`src/rtl/mem_access_unit_pkg.sv`:
```
// rtl/mem_access_unit_pkg.sv - shared codes, states and request checking for mem_access_unit
package mem_access_unit_pkg;

   localparam int DEF_MEM_ADDR_W = 16;

   localparam logic [2:0] F3_B  = 3'b000;
   localparam logic [2:0] F3_H  = 3'b001;
   localparam logic [2:0] F3_W  = 3'b010;
   localparam logic [2:0] F3_BU = 3'b100;
   localparam logic [2:0] F3_HU = 3'b101;

   typedef enum logic [1:0] {
      S_IDLE = 2'd0,
      S_RD   = 2'd1,
      S_WR   = 2'd2,
      S_DONE = 2'd3
   } state_t;

   // Size/alignment legality only; the address range check depends on the top's parameter.
   function automatic logic access_err(input logic we, input logic [2:0] f3,
                                       input logic [1:0] lsb);
      logic bad;
      bad = 1'b0;
      case (f3)
         F3_B, F3_BU: bad = 1'b0;
         F3_H, F3_HU: bad = lsb[0];
         F3_W:        bad = |lsb;
         default:     bad = 1'b1;
      endcase
      if (we && f3[2]) bad = 1'b1;
      return bad;
   endfunction

endpackage

```
`src/rtl/mem_access_unit_if.sv`:
```
// rtl/mem_access_unit_if.sv - CPU request and data-memory signals of mem_access_unit
interface mem_access_unit_if;

   logic        req;
   logic        we;
   logic [2:0]  funct3;
   logic [31:0] addr;
   logic [31:0] wdata;
   logic        busy;
   logic        done;
   logic [31:0] rdata;
   logic        err;
   logic        m_read;
   logic        m_write;
   logic [31:0] m_addr;
   logic [31:0] m_din;
   logic [31:0] m_dout;

   modport master (
      output req, we, funct3, addr, wdata, m_dout,
      input  busy, done, rdata, err, m_read, m_write, m_addr, m_din
   );

   modport slave (
      input  req, we, funct3, addr, wdata, m_dout,
      output busy, done, rdata, err, m_read, m_write, m_addr, m_din
   );

endinterface

```
`src/rtl/mem_access_unit_lane_align.sv`:
```
// rtl/mem_access_unit_lane_align.sv - load lane extract/extend and sub-word store merge
module mem_access_unit_lane_align
   import mem_access_unit_pkg::*;
(
   input  logic [31:0] word,
   input  logic [31:0] wdata,
   input  logic [1:0]  byte_sel,
   input  logic [2:0]  funct3,
   output logic [31:0] load_data,
   output logic [31:0] store_word
);

   logic [7:0]  lane_b;
   logic [15:0] lane_h;

   always_comb begin
      lane_b    = word[{byte_sel, 3'b000} +: 8];
      lane_h    = byte_sel[1] ? word[31:16] : word[15:0];
      load_data = word;
      case (funct3)
         F3_B:    load_data = {{24{lane_b[7]}}, lane_b};
         F3_BU:   load_data = {24'd0, lane_b};
         F3_H:    load_data = {{16{lane_h[15]}}, lane_h};
         F3_HU:   load_data = {16'd0, lane_h};
         default: load_data = word;
      endcase
   end

   // Sub-word stores keep every other lane of the fetched word untouched.
   always_comb begin
      store_word = wdata;
      case (funct3[1:0])
         2'b00: begin
            store_word = word;
            store_word[{byte_sel, 3'b000} +: 8] = wdata[7:0];
         end
         2'b01: begin
            store_word = word;
            if (byte_sel[1]) store_word[31:16] = wdata[15:0];
            else             store_word[15:0]  = wdata[15:0];
         end
         default: store_word = wdata;
      endcase
   end

endmodule

```
`src/rtl/mem_access_unit.sv`:
```
// rtl/mem_access_unit.sv - byte/half/word load-store initiator onto a word-only data memory
module mem_access_unit
   import mem_access_unit_pkg::*;
#(
   parameter int MEM_ADDR_W = DEF_MEM_ADDR_W
)(
   input  logic             clk,
   input  logic             rst,
   mem_access_unit_if.slave bus
);

   state_t      state_q;
   logic        we_q;
   logic [2:0]  f3_q;
   logic [31:0] addr_q;
   logic [31:0] wdata_q;
   logic [31:0] word_q;
   logic [31:0] rdata_q;
   logic        err_q;

   logic        req_err;
   logic [31:0] align_word;
   logic [31:0] load_data;
   logic [31:0] store_word;

   assign req_err = access_err(bus.we, bus.funct3, bus.addr[1:0])
                  | ((bus.addr >> MEM_ADDR_W) != 32'd0);

   // Loads extract from the live memory word in RD; merges use the word captured there.
   assign align_word = (state_q == S_RD) ? bus.m_dout : word_q;

   mem_access_unit_lane_align u_lane_align (
      .word       (align_word),
      .wdata      (wdata_q),
      .byte_sel   (addr_q[1:0]),
      .funct3     (f3_q),
      .load_data  (load_data),
      .store_word (store_word)
   );

   always_ff @(posedge clk) begin
      if (rst) begin
         state_q <= S_IDLE;
         we_q    <= 1'b0;
         f3_q    <= 3'b000;
         addr_q  <= 32'd0;
         wdata_q <= 32'd0;
         word_q  <= 32'd0;
         rdata_q <= 32'd0;
         err_q   <= 1'b0;
      end else begin
         case (state_q)
            S_IDLE: begin
               if (bus.req) begin
                  we_q    <= bus.we;
                  f3_q    <= bus.funct3;
                  addr_q  <= bus.addr;
                  wdata_q <= bus.wdata;
                  err_q   <= req_err;
                  if (req_err)                  state_q <= S_DONE;
                  else if (!bus.we)             state_q <= S_RD;
                  else if (bus.funct3 == F3_W)  state_q <= S_WR;
                  else                          state_q <= S_RD;
               end
            end
            S_RD: begin
               word_q <= bus.m_dout;
               if (!we_q) rdata_q <= load_data;
               state_q <= we_q ? S_WR : S_DONE;
            end
            S_WR: begin
               state_q <= S_DONE;
            end
            S_DONE: begin
               err_q   <= 1'b0;
               state_q <= S_IDLE;
            end
            default: state_q <= S_IDLE;
         endcase
      end
   end

   assign bus.busy    = (state_q != S_IDLE);
   assign bus.done    = (state_q == S_DONE);
   assign bus.err     = err_q;
   assign bus.rdata   = rdata_q;
   // Gated by rst so an abandoned store cannot land on the reset edge.
   assign bus.m_read  = (state_q == S_RD) & ~rst;
   assign bus.m_write = (state_q == S_WR) & ~rst;
   assign bus.m_addr  = {addr_q[31:2], 2'b00};
   assign bus.m_din   = store_word;

endmodule

```
`src/flat_wrapper.sv`:
```
// flat-port wrapper written by rule: the top's interface ports become plain ports
module mem_access_unit_flat import mem_access_unit_pkg::*;
#(
   parameter int MEM_ADDR_W = DEF_MEM_ADDR_W
)
  (clk, rst, bus_req, bus_we, bus_funct3, bus_addr, bus_wdata, bus_m_dout, bus_busy, bus_done, bus_rdata, bus_err, bus_m_read, bus_m_write, bus_m_addr, bus_m_din);
  mem_access_unit_if bus_i ();
  input  logic clk;
  input  logic rst;
  input wire logic [$bits(bus_i.req)-1:0] bus_req;
  input wire logic [$bits(bus_i.we)-1:0] bus_we;
  input wire logic [$bits(bus_i.funct3)-1:0] bus_funct3;
  input wire logic [$bits(bus_i.addr)-1:0] bus_addr;
  input wire logic [$bits(bus_i.wdata)-1:0] bus_wdata;
  input wire logic [$bits(bus_i.m_dout)-1:0] bus_m_dout;
  output wire logic [$bits(bus_i.busy)-1:0] bus_busy;
  output wire logic [$bits(bus_i.done)-1:0] bus_done;
  output wire logic [$bits(bus_i.rdata)-1:0] bus_rdata;
  output wire logic [$bits(bus_i.err)-1:0] bus_err;
  output wire logic [$bits(bus_i.m_read)-1:0] bus_m_read;
  output wire logic [$bits(bus_i.m_write)-1:0] bus_m_write;
  output wire logic [$bits(bus_i.m_addr)-1:0] bus_m_addr;
  output wire logic [$bits(bus_i.m_din)-1:0] bus_m_din;
  assign bus_i.req = bus_req;
  assign bus_i.we = bus_we;
  assign bus_i.funct3 = bus_funct3;
  assign bus_i.addr = bus_addr;
  assign bus_i.wdata = bus_wdata;
  assign bus_i.m_dout = bus_m_dout;
  assign bus_busy = bus_i.busy;
  assign bus_done = bus_i.done;
  assign bus_rdata = bus_i.rdata;
  assign bus_err = bus_i.err;
  assign bus_m_read = bus_i.m_read;
  assign bus_m_write = bus_i.m_write;
  assign bus_m_addr = bus_i.m_addr;
  assign bus_m_din = bus_i.m_din;
  mem_access_unit #(.MEM_ADDR_W(MEM_ADDR_W)) u_core (.clk(clk), .rst(rst), .bus(bus_i));
endmodule
```
`config.mk`:
```
export PLATFORM = ihp-sg13g2
export DESIGN_NAME = mem_access_unit_flat
export DESIGN_NICKNAME = d
export VERILOG_FILES = /design/src/rtl/mem_access_unit_pkg.sv /design/src/rtl/mem_access_unit_if.sv /design/src/rtl/mem_access_unit_lane_align.sv /design/src/rtl/mem_access_unit.sv /design/src/flat_wrapper.sv
export SDC_FILE = /design/constraint.sdc
export NUM_CORES = 1
export LEC_CHECK = 0
export BUFFER_PORTS_ARGS = -buffer_cell sg13g2_buf_4
export CORE_MARGIN = 24
export CORE_UTILIZATION = 40
export DETAILED_ROUTE_END_ITERATION = 6
export GPL_TIMING_DRIVEN = 0
export SLEW_MARGIN = 0
export SYNTH_ARGS = -nofsm -noshare
export SYNTH_HDL_FRONTEND = slang
export SYNTH_SLANG_ARGS = --single-unit
```
`constraint.sdc`:
```
create_clock -name clk -period 3.3 [get_ports clk]
set_input_delay 0.165 -clock clk [delete_from_list [all_inputs] [get_ports clk]]
set_output_delay 0.165 -clock clk [all_outputs]
set_load 0.02 [all_outputs]
```
After elaboration in Yosys (flattened, before gate mapping) --
Index checks and enable logic that the tools add are counted.
Storage, ports and cells: word-level logic and storage cells 60, bits of input ports 103, register bits 135, output and inout port bits 101
Operators by class: add/sub/neg operators 1, reductions and logical operators 14, bitwise operators 5, shift-type cells 3, mux-type cells 17, equality and inequality tests 12
Operators by type and width (count):
- $pmux 32 s4 | 1
- $pmux 32 s2 | 1
- $mux 16 | 3
- $bwmux 32 | 1
- $mux 32 | 1
- $reduce_bool 32->1 | 1
- $shift 8x7->32 const A | 1
- $shiftx 32x6->8 | 1
- $shiftx 8x7->32 | 1
- $eq 3x3->1 const B | 4
- $mux 2 | 4
- $pmux 2 s4 | 1
- $neg 5->7 | 1
- $eq 3x1->1 const B | 2
- $logic_not 3->1 | 2
- $reduce_and 2->1 | 3
- $reduce_or 2->1 | 3
- $eq 2x1->1 const B | 2
- $eq 2x2->1 const B | 2
- $logic_not 2->1 | 2
- $reduce_bool 2->1 | 2
- $eq 3x2->1 const B | 1
- $mux 1 | 3
- $pmux 1 s3 | 1
- 6 further kinds | 8

Logic depth before layout (Yosys ltp) --
Gate-level depths: netlist of run 1.
depth after elaboration 8, gate-level depth with buffers 9, mapped depth without buffers 5

By module --
Synthesis of run 1 repeated with hierarchy kept, for this count alone.
Unflattened totals: cell total of the unflattened synthesis 845, area total of the unflattened synthesis 13729.9 um^2
By module, submodules not included:
- mem_access_unit | cells an instance 611, area each 11229.3 um^2, instances 1, sequential area each 6613.5 um^2
- mem_access_unit_lane_align | cells an instance 234, area each 2500.6 um^2, instances 1, sequential area each 0.0 um^2

Worst setup path after synthesis of run 1 --
No wires, ideal clock.
path kind register to register, from register u_core.state_q[1], to register u_core.rdata_q[20] (netlist: u_core.bus.rdata[20]), required time 3.177 ns, path slack 2.030 ns, stages on the path, launching flop included 9, buffers on the path 3, clock period less this slack 1.270 ns, data arrival time 1.147 ns, library setup time 0.123 ns, path through dfrbpq_1 > nand2b_2 > buf_8 > mux2_2 > mux4_1 > o21ai_1 > buf_8 > buf_16 > a21oi_2
On the way: longest elaborated chain between the ends 4, elaborated cells between the ends (all ways) 6, those cells by class 1 x eq/ne; 1 x shift; 3 x mux; 1 x reduce/logical
Ends and longest elaborated chain:
- start: declaration | RTL line mem_access_unit.sv:12 | state_t state_q;
- start signal: assignment | RTL line mem_access_unit.sv:69 | state_q <= we_q ? S_WR : S_DONE;
- $eq 2x1->1 * | RTL line mem_access_unit.sv:30, mem_access_unit.sv:52
- $mux 32
- $shiftx 32x6->8 / $mux 16 (equally long branches) | RTL line mem_access_unit_lane_align.sv:17, mem_access_unit_lane_align.sv:18
- $pmux 32 s4 | RTL line mem_access_unit_lane_align.sv:20 | case (funct3)
- end signal: assignment | RTL line mem_access_unit.sv:68 | if (!we_q) rdata_q <= load_data;
- end: declaration | RTL line mem_access_unit.sv:18 | logic [31:0] rdata_q;
Mark *: on every way between the ends. The rest lies on a longest branch, timed or not. A chain may end at the register's enable or synchronous reset.

Worst setup path in the final report of run 1 --
from register u_core.state_q[1], to output port bus_m_din[18]
On the way: longest elaborated chain between the ends 4, elaborated cells between the ends (all ways) 5, those cells by class 1 x eq/ne; 4 x mux
Ends and longest elaborated chain:
- $eq 2x1->1 * | RTL line mem_access_unit.sv:30 | assign align_word = (state_q == S_RD) ? bus.m_dout : word_q;
- $mux 32 *
- $mux 16 / $bwmux 32 (equally long branches) | RTL line mem_access_unit_lane_align.sv:39, mem_access_unit_lane_align.sv:35
- $pmux 32 s2 * | RTL line mem_access_unit_lane_align.sv:32 | case (funct3[1:0])
- end: declaration | RTL line flat_wrapper.sv:23 | output wire logic [$bits(bus_i.m_din)-1:0] bus_m_din;
Marked as above.

==> flow_results.org, run 1 <==
** Run
- Across the run, the number of max-cap violations was 0.

** Route
- Iter 0 DRT Violations :: 443
- Final WL :: 38800 um
- Wire length on Metal4 :: between 1500 and 2000 um
- Routed wire per std cell :: 30.8 um
- Vias post-DR :: between 6000 and 7000
- First-pass DRT Iterations :: 5
- Drc violations :: 0
- Detail Route Antenna Nets :: 0
- Dividing the detail-routed via count by the number of cells gives around 5.5.
- Metal2 Routed Length :: 20800 um
- Wire segments on Metal3 add up to 16100 um in the final route.

** Floorplanning
- Horiz. Die Dim :: 224 um
- I/O pin total :: slightly above 200
- Floorplan core area :: 0.0299 mm2
- Tap insertion was completed with 0 tapcells.
- In this run the vertical extent of the chip is 224 um.
- Number of rows in the core area :: 45
- Die outline area :: 0.0502 mm2
- Initial core utilization :: 41.5%

** STA
- Max Fclk :: 0.482 GHz
- Final count of pins violating max slew :: 0
- At the pin with the least slew margin, the transition time is 0.385 ns.
- Total of endpoints with negative setup slack in the final report :: 0
- Pins over their fanout limit :: 1
- The count of final hold-check violations came to 0.
- Headroom to the max-slew limit came out at 84.7%.
- Of the available clock period, the critical path in the final layout requires 62.8%.
- Fin Hold WS :: 0.0622 ns
- Setup TNS :: 0 ns
- Setup repair after global routing missed its margin :: no
- Across the routed clock network, the largest skew measured is 0.0161 ns.
- Min Tclk post-route :: just over 2 ns

** Pwr
- Leakage power :: 818 nW
- Pwr/cell area :: 272 mW/mm2
- Overall power after layout :: 5.25 mW
- Peak VDD IR :: 7.21 mV

** Clock tree
- Buffers added to address setup during post-CTS repair amount to 0.
- Later-pin clock latency in the skew report :: ~0.38 ns
- Hold repair after CTS inserted 68 buffers.
- Root buffer cell :: buf_8
- CTS tree :: done
- TritonCTS Buffers :: 49
- CTS built an H-tree with a depth of 5.
- After clock tree synthesis, the repair step resized 0 gates.
- The clock drives 135 sinks.
- After clock tree synthesis, the clock-pin slew on the worst setup and hold paths is 0.02 ns.
- Number of buffers on the longest clock path :: 3

** Synth
- Leading area contributor after synthesis :: dfrbpq_1
- Post-synthesis register bit count :: 135
- Most used standard cell by instance count after synthesis :: nand2_1
- Share of the yosys chip area belonging to registers :: 53.3%
- Proportion of netlist area held by the largest area contributor :: around 53%
- By count the netlist is led by nand2_1 (189), dfrbpq_1 (135), a21oi_1 (79).
- Post-Synthesis Cell Area :: 0.0124 mm2
- Synthesis Warnings :: 1
- After synthesis, the netlist uses 31 different library cells.
- After technology mapping, the gate count stands at 755.
- Avg Cell Area, Syn :: 16.4 um2
- Most area-consuming cells after synthesis :: dfrbpq_1 (53%), nand2_1 (11%), mux2_1 (5.9%), a21oi_1 (5.8%), buf_1 (4.3%)
- In the synthesized netlist the dominant register cell turns out to be dfrbpq_1.

** Critical path
- On the worst path, the slowest cell contributes a delay of between 0.3 and 0.4 ns.
- For the worst setup path, the data arrival time is 1.91 ns.
- The worst setup path is captured at an output pin.
- Cell count of the worst reg-to-reg path :: 9
- CP Cell Sequence :: nand2b_2 > buf_8 > buf_2 > buf_1 > mux2_1 > a22oi_1 > o21ai_1 > buf_4
- In this run the worst path has a maximum fanout of 8.
- The worst setup path is launched from a register.
- The setup check on the worst reg-to-reg path leaves a slack of between 1.5 and 2 ns.
- Crit path required time :: 3.13 ns
- For this design, the slowest cell found on the critical path is mux2_1.
- Crit Path Class :: register to output pin

** Layout
- In the final design database the tool counted 1360 nets.
- Counting the fill cells in the layout gives around 1500.
- Final instance count without filler cells :: 1262
- Area Overhead vs Synth :: 55.5%
- Cells with a size suffix above 1 make up about 22% of the layout.
- Diode count :: 0

** Worst hold path
- Class of the tightest hold or removal check :: input port to register
- The worst hold path passes through 3 cells.

** GRT
- Largest net degree at the start of global routing :: 17
- The number of antenna violations at the first check in global routing was 0.
- GRT Resource Usage Total :: between 10% and 20%
- Global route total overflow :: 0
- First-pass GRT wire length :: 57000 um
- Via count of the first global-routing pass :: 7304

** Placement
- I/O Buffers :: 200
- The number of placed instances, taps included, is 1138.
- At the end of routability-driven placement, the weighted congestion stood at 0.575.
- Sum of net half-perimeters after detailed placement :: 30900 um

** Run status
- The run finished, with violations left.
- Violated checks :: fanout limit
sequential cells by signal, indices dropped and copies added, names as in the netlist:
signal	cells
u_core.addr_q	32
u_core.bus.rdata	32
u_core.wdata_q	32
u_core.word_q	32
u_core.f3_q	3
u_core.state_q	2
u_core.bus.err	1
u_core.we_q	1
area by class of cell:
cell class	instances	area [um2]	share of cell area, %
Sequential cell	135	6610	34.3
Timing Repair Buffer	316	4360	22.6
Clock buffer	49	1500	7.80
Tie cell	137	994	5.16
Buffer	93	780	4.05
Multi-Input combinational cell	511	4920	25.5
Inverter	14	76.2	0.395
Clock inverter	7	38.1	0.198
cells in the final DEF (no fill, tap or decap), types with 4 or more instances in the layout:
| cell type | count |
|---|---|
| a21oi_1 | 79 |
| inv_1 | 21 |
| dfrbpq_1 | 135 |
| a221oi_1 | 11 |
| buf_16 | 17 |
| buf_4 | 201 |
| a22oi_1 | 38 |
| nor2_1 | 6 |
| buf_1 | 122 |
| a21oi_2 | 10 |
| and2_1 | 35 |
| nor2b_1 | 11 |
| nor4_1 | 4 |
| nand3_1 | 16 |
| buf_2 | 15 |
| nor3_1 | 4 |
| mux2_1 | 40 |
| o21ai_1 | 55 |
| tiehi | 135 |
| buf_8 | 35 |
| nand2_1 | 189 |
| dlygate4sd3_1 | 68 |
layer usage:
| metal | global-route usage (%) | share of wire, % | up-vias |
|---|---|---|---|
| Metal5 | 0 | 0.17 | - |
| Metal4 | 0.328 | 4.7 | 4 |
| Metal3 | 15.3 | 42 | 212 |
| Metal2 | 26.8 | 54 | 3197 |
| Metal1 | - | - | 3538 |
worst max-delay path: cells and delay by family (launching register included):
kind / cells / cell delay [ns]
and+or+nand+nor: 1 / 0.13
AOI/OAI and AO/OA: 2 / 0.29
muxes: 1 / 0.31
buffers and inverters: 4 / 0.57
DFF: 1 / 0.24
worst paths after layout:
path / to / startpoint
hold reg to reg: u_core.addr_q[26] / u_core.addr_q[26]
setup reg to reg: u_core.bus.rdata[29] / u_core.state_q[1]
hold / removal: u_core.state_q[0] / bus_req
setup / recovery: bus_m_din[18] / u_core.state_q[1]
power breakdown:
group | internal (mW) | switching (mW) | total [mW]
logic | 0.371 | 0.415 | 0.786
clock network | 1.44 | 0.604 | 2.05
registers | 2.38 | 0.0440 | 2.42
total | 4.19 | 1.06 | 5.25
metrics by stage:
stage	setup slack, ns	utilization [%]	cell area [um2]
after floorplan	2.03	-	13400
after global placement	1.73	54.5	16300
after detailed placement	1.57	55.7	16600
after CTS	1.20	64.5	19300
after global routing	1.09	64.5	19300
final	1.23	64.5	19300
cell families after synthesis:
group	after synthesis	share of synthesized area (%)
compound gates	194	15.7
other cells	2	0.117
mux	42	6.32
flops	135	53.3
buf+inv	107	6.91
simple gates	275	17.6
No activity file was read; power rests on OpenSTA's default activity.
==> run 2, diff against run 1 <==
- PLACE_DENSITY: default -> 0.66
- clock period: 3.3 -> 1.87 ns (I/O delays scaled with it)
==> run 2 against run 1 <==
  * The flow still finishes with violations (fanout limit)
  * Sequential share of layout area is 0.41 points lower
  * First-iteration DRC count increased by 6.8%
  * Routed wire length rose by 0.27%
  * Largest power group unchanged
  * Highest routed layer unchanged
==> flow_results.org, run 2 (same netlist as run 1, synthesis figures left out) <==
** Layout
- Final-stage net count :: approximately 1400
- After routing the design area is about 0.020 mm2.
- Proportion of layout cells with a drive suffix above 1 :: 23.5%
- Final instance count without filler cells :: 1276
- The library cell used most frequently in the layout, excluding fill and tap cells, is buf_4.
- Across the whole layout, storage elements account for 0.00662 mm2.
- Area Overhead vs Synth :: 57.4%
- Final-layout fill cell count :: about 1500
- Area of the multi-input gates :: 0.00494 mm2
- 0 antenna diodes ended up in the layout.
- Most frequent cells in the layout :: buf_4 (202), nand2_1 (188), tiehi (135)
- Cells fill 65.3% of the core in the end.

** STA
- After layout, the minimum clock period comes to 1.76 ns.
- Measured against its own limit, the worst slew margin works out to 85.2%.
- Setup TNS :: 0 ns
- For the final database, setup skew stands at 0.00693 ns.
- The count of final hold-check violations was 0.
- Worst slew pin tran :: 0.372 ns
- The max-fanout violation count is 1.
- Max Fclk :: between 0.5 and 0.6 GHz
- Final count of pins violating max slew :: 0
- Hold is met by 0.0362 ns.
- The final critical path takes up 94.0% of the cycle.
- Least setup slack across all paths after layout :: 0.113 ns
- Setup violations remaining at the end of the flow were counted as 0.

** Worst hold path
- Cell depth of the worst hold path :: 3
- In this run the worst hold path is classified as input port to register.
- Worst min-delay path startpoint :: bus_m_dout[4]
- For hold timing, the worst endpoint is u_core.word_q[4].

** Clock tree
- Number of buffers on the longest clock path :: 3
- After clock tree synthesis, the clock-pin slew on the worst setup and hold paths is approximately 0.020 ns.
- CTS tree :: done
- Sink Count :: 135
- TritonCTS created slightly below 50 clock buffers.
- Later-pin clock latency in the skew report :: 0.37 ns
- Root buffer cell :: buf_8
- CTS built an H-tree with a depth of 5.

** Route
- The routed design uses 1880 um of Metal4 wire.
- Routed wire per std cell :: about 31 um
- Vias post-DR :: 7027
- For this block, wires on Metal2 add up to roughly 21000 um.
- Final WL :: 38900 um
- The count of nets left with antenna violations once routing finished came out at 0.
- Drc violations :: 0
- Top layer reached by signal wires :: Metal5
- Routed via count divided by cell count :: approximately 5.5
- Iter 0 DRT Violations :: 473
- Wire segments on Metal3 add up to 16400 um in the final route.
- The first TritonRoute pass finished after 5 iterations.

** GRT
- The first global-routing pass estimated 57000 um of wire.
- Via count of the first global-routing pass :: 7282
- Across every metal layer, demand over resource in global routing totals about a tenth.
- The number of antenna violations at the first check in global routing came to 0.
- Global route total overflow :: 0
- Entering global routing, the biggest net connects 17 pins.

** Floorplanning
- The floorplan step set the die width to 224 um.
- Number of rows in the core area :: 45
- For this configuration, the core starts out at a cell density of about two fifths.
- Measured along the y axis, the die boundary spans 224 um.
- Die outline area :: about 0.05 mm2
- The flow inserted 0 tap cells.
- Floorplan core area :: 0.0299 mm2
- In this run the count of I/O pins placed on the die edge is between 200 and 250.

** Pwr
- In this run the power density over the cells is between 400 and 500 mW/mm2.
- For this design the static power due to leakage is 810 nW.
- The clock network accounts for 38.8% of the total power.
- Total power for the finished layout comes to 9.31 mW.
- Registers are responsible for a little under half of the overall power.
- Combinational logic burns 15.2% of the power.
- In this run the power spent charging and discharging nets is 1.89 mW.
- Power Internal :: between 7 and 8 mW
- Peak VDD IR :: about 20 mV
- Of the total power, the share spent switching nets is 20.3%.

** Critical path
- The worst register-to-register path has a setup slack of 0.20 ns.
- Stage delay of the slowest cell on the critical path :: 0.25 ns
- Category of the worst setup path capture point :: output pin
- The startpoint identified for the worst register-to-register timing path is u_core.state_q[1].
- Of all nets on the critical path, the largest fanout is 8.
- Crit path required time :: about 1.8 ns
- Measured in cells, the most critical reg-to-reg path has a length of 9.
- STA classifies the critical path startpoint as a register.
- The slowest stage of the critical path is the dfrbpq_1 cell.
- Crit Path Class :: register to output pin
- Signal arrival time at the worst endpoint :: 1.66 ns
- The endpoint identified for the worst register-to-register timing path is u_core.bus.rdata[23].
- CP Cell Sequence :: inv_2 > and4_1 > buf_2 > buf_1 > buf_2 > a22oi_1 > nand3_1 > buf_4
- Library cell appearing most often on the critical path :: buf_2

** Placement
- Cell area reported after detailed placement :: 0.0166 mm2
- Once detailed placement completed, the half-perimeter wirelength came to 30700 um.
- Placement Setup Slack :: between 0.15 and 0.2 ns
- In this run the tool buffered the top-level ports with 200 buffer cells.
- Cell Count Post-Placement :: 1138
- Final RePlAce weighted congestion :: 0.582

** Run
- Number of max-cap violations :: 0

** Run status
- Violated checks :: fanout limit
- The run finished, with violations left.
[run 2: repair_timing]
action,4_1_cts,5_1_grt
endpoints found under the hold margin,75,0
gates resized for setup,7,14
endpoints found under the setup margin,18,31
pin swaps,1,2
setup buffers,1,5
cloned,0,0
hold buffers,76,0
[run 2: power by group through the flow]
stage | clock network [mW] | logic (mW) | registers [mW]
after floorplan | 0 | 0.617 | 4.32
after global placement | 0 | 1.23 | 4.30
final | 3.61 | 1.42 | 4.28
after global routing | 3.79 | 1.53 | 4.29
after detailed placement | 0 | 1.28 | 4.31
after CTS | 3.63 | 1.40 | 4.28
[run 2: worst max-delay path, delay by kind of cell (launching register included)]
family | cells | cell delay (ns)
simple gates | 2 | 0.30
compound gates | 1 | 0.14
buf+inv | 5 | 0.61
flops | 1 | 0.25
[run 2: worst max-delay path by stage]
stage / slack [ns] / endpoint / start / cells after the start
floorplan: 0.60 / u_core.bus.rdata[20] / u_core.state_q[1] / 8
global placement: 0.36 / u_core.bus.rdata[5] / u_core.state_q[1] / 8
detailed placement: 0.17 / u_core.bus.rdata[23] / u_core.state_q[1] / 9
CTS: 0.008 / bus_m_din[7] / u_core.addr_q[0] / 8
global route: -0.006 / bus_m_din[7] / u_core.addr_q[0] / 8
finish: 0.11 / bus_m_din[30] / u_core.f3_q[0] / 8
[run 2: area by class of cell]
type / count / area share, %
Tie cell: 137 / 5.09
Inverter: 14 / 0.409
Multi-Input combinational cell: 511 / 25.3
Timing Repair Buffer: 330 / 23.4
Clock buffer: 49 / 7.70
Clock inverter: 7 / 0.195
Sequential cell: 135 / 33.9
Buffer: 93 / 4.00
[run 2: per-layer routing]
| metal | GRT usage (%) | up-vias |
|---|---|---|
| Metal1 | - | 3559 |
| Metal2 | 26.1 | 3226 |
| Metal4 | 0.483 | 6 |
| Metal5 | 0 | - |
| Metal3 | 15.7 | 236 |
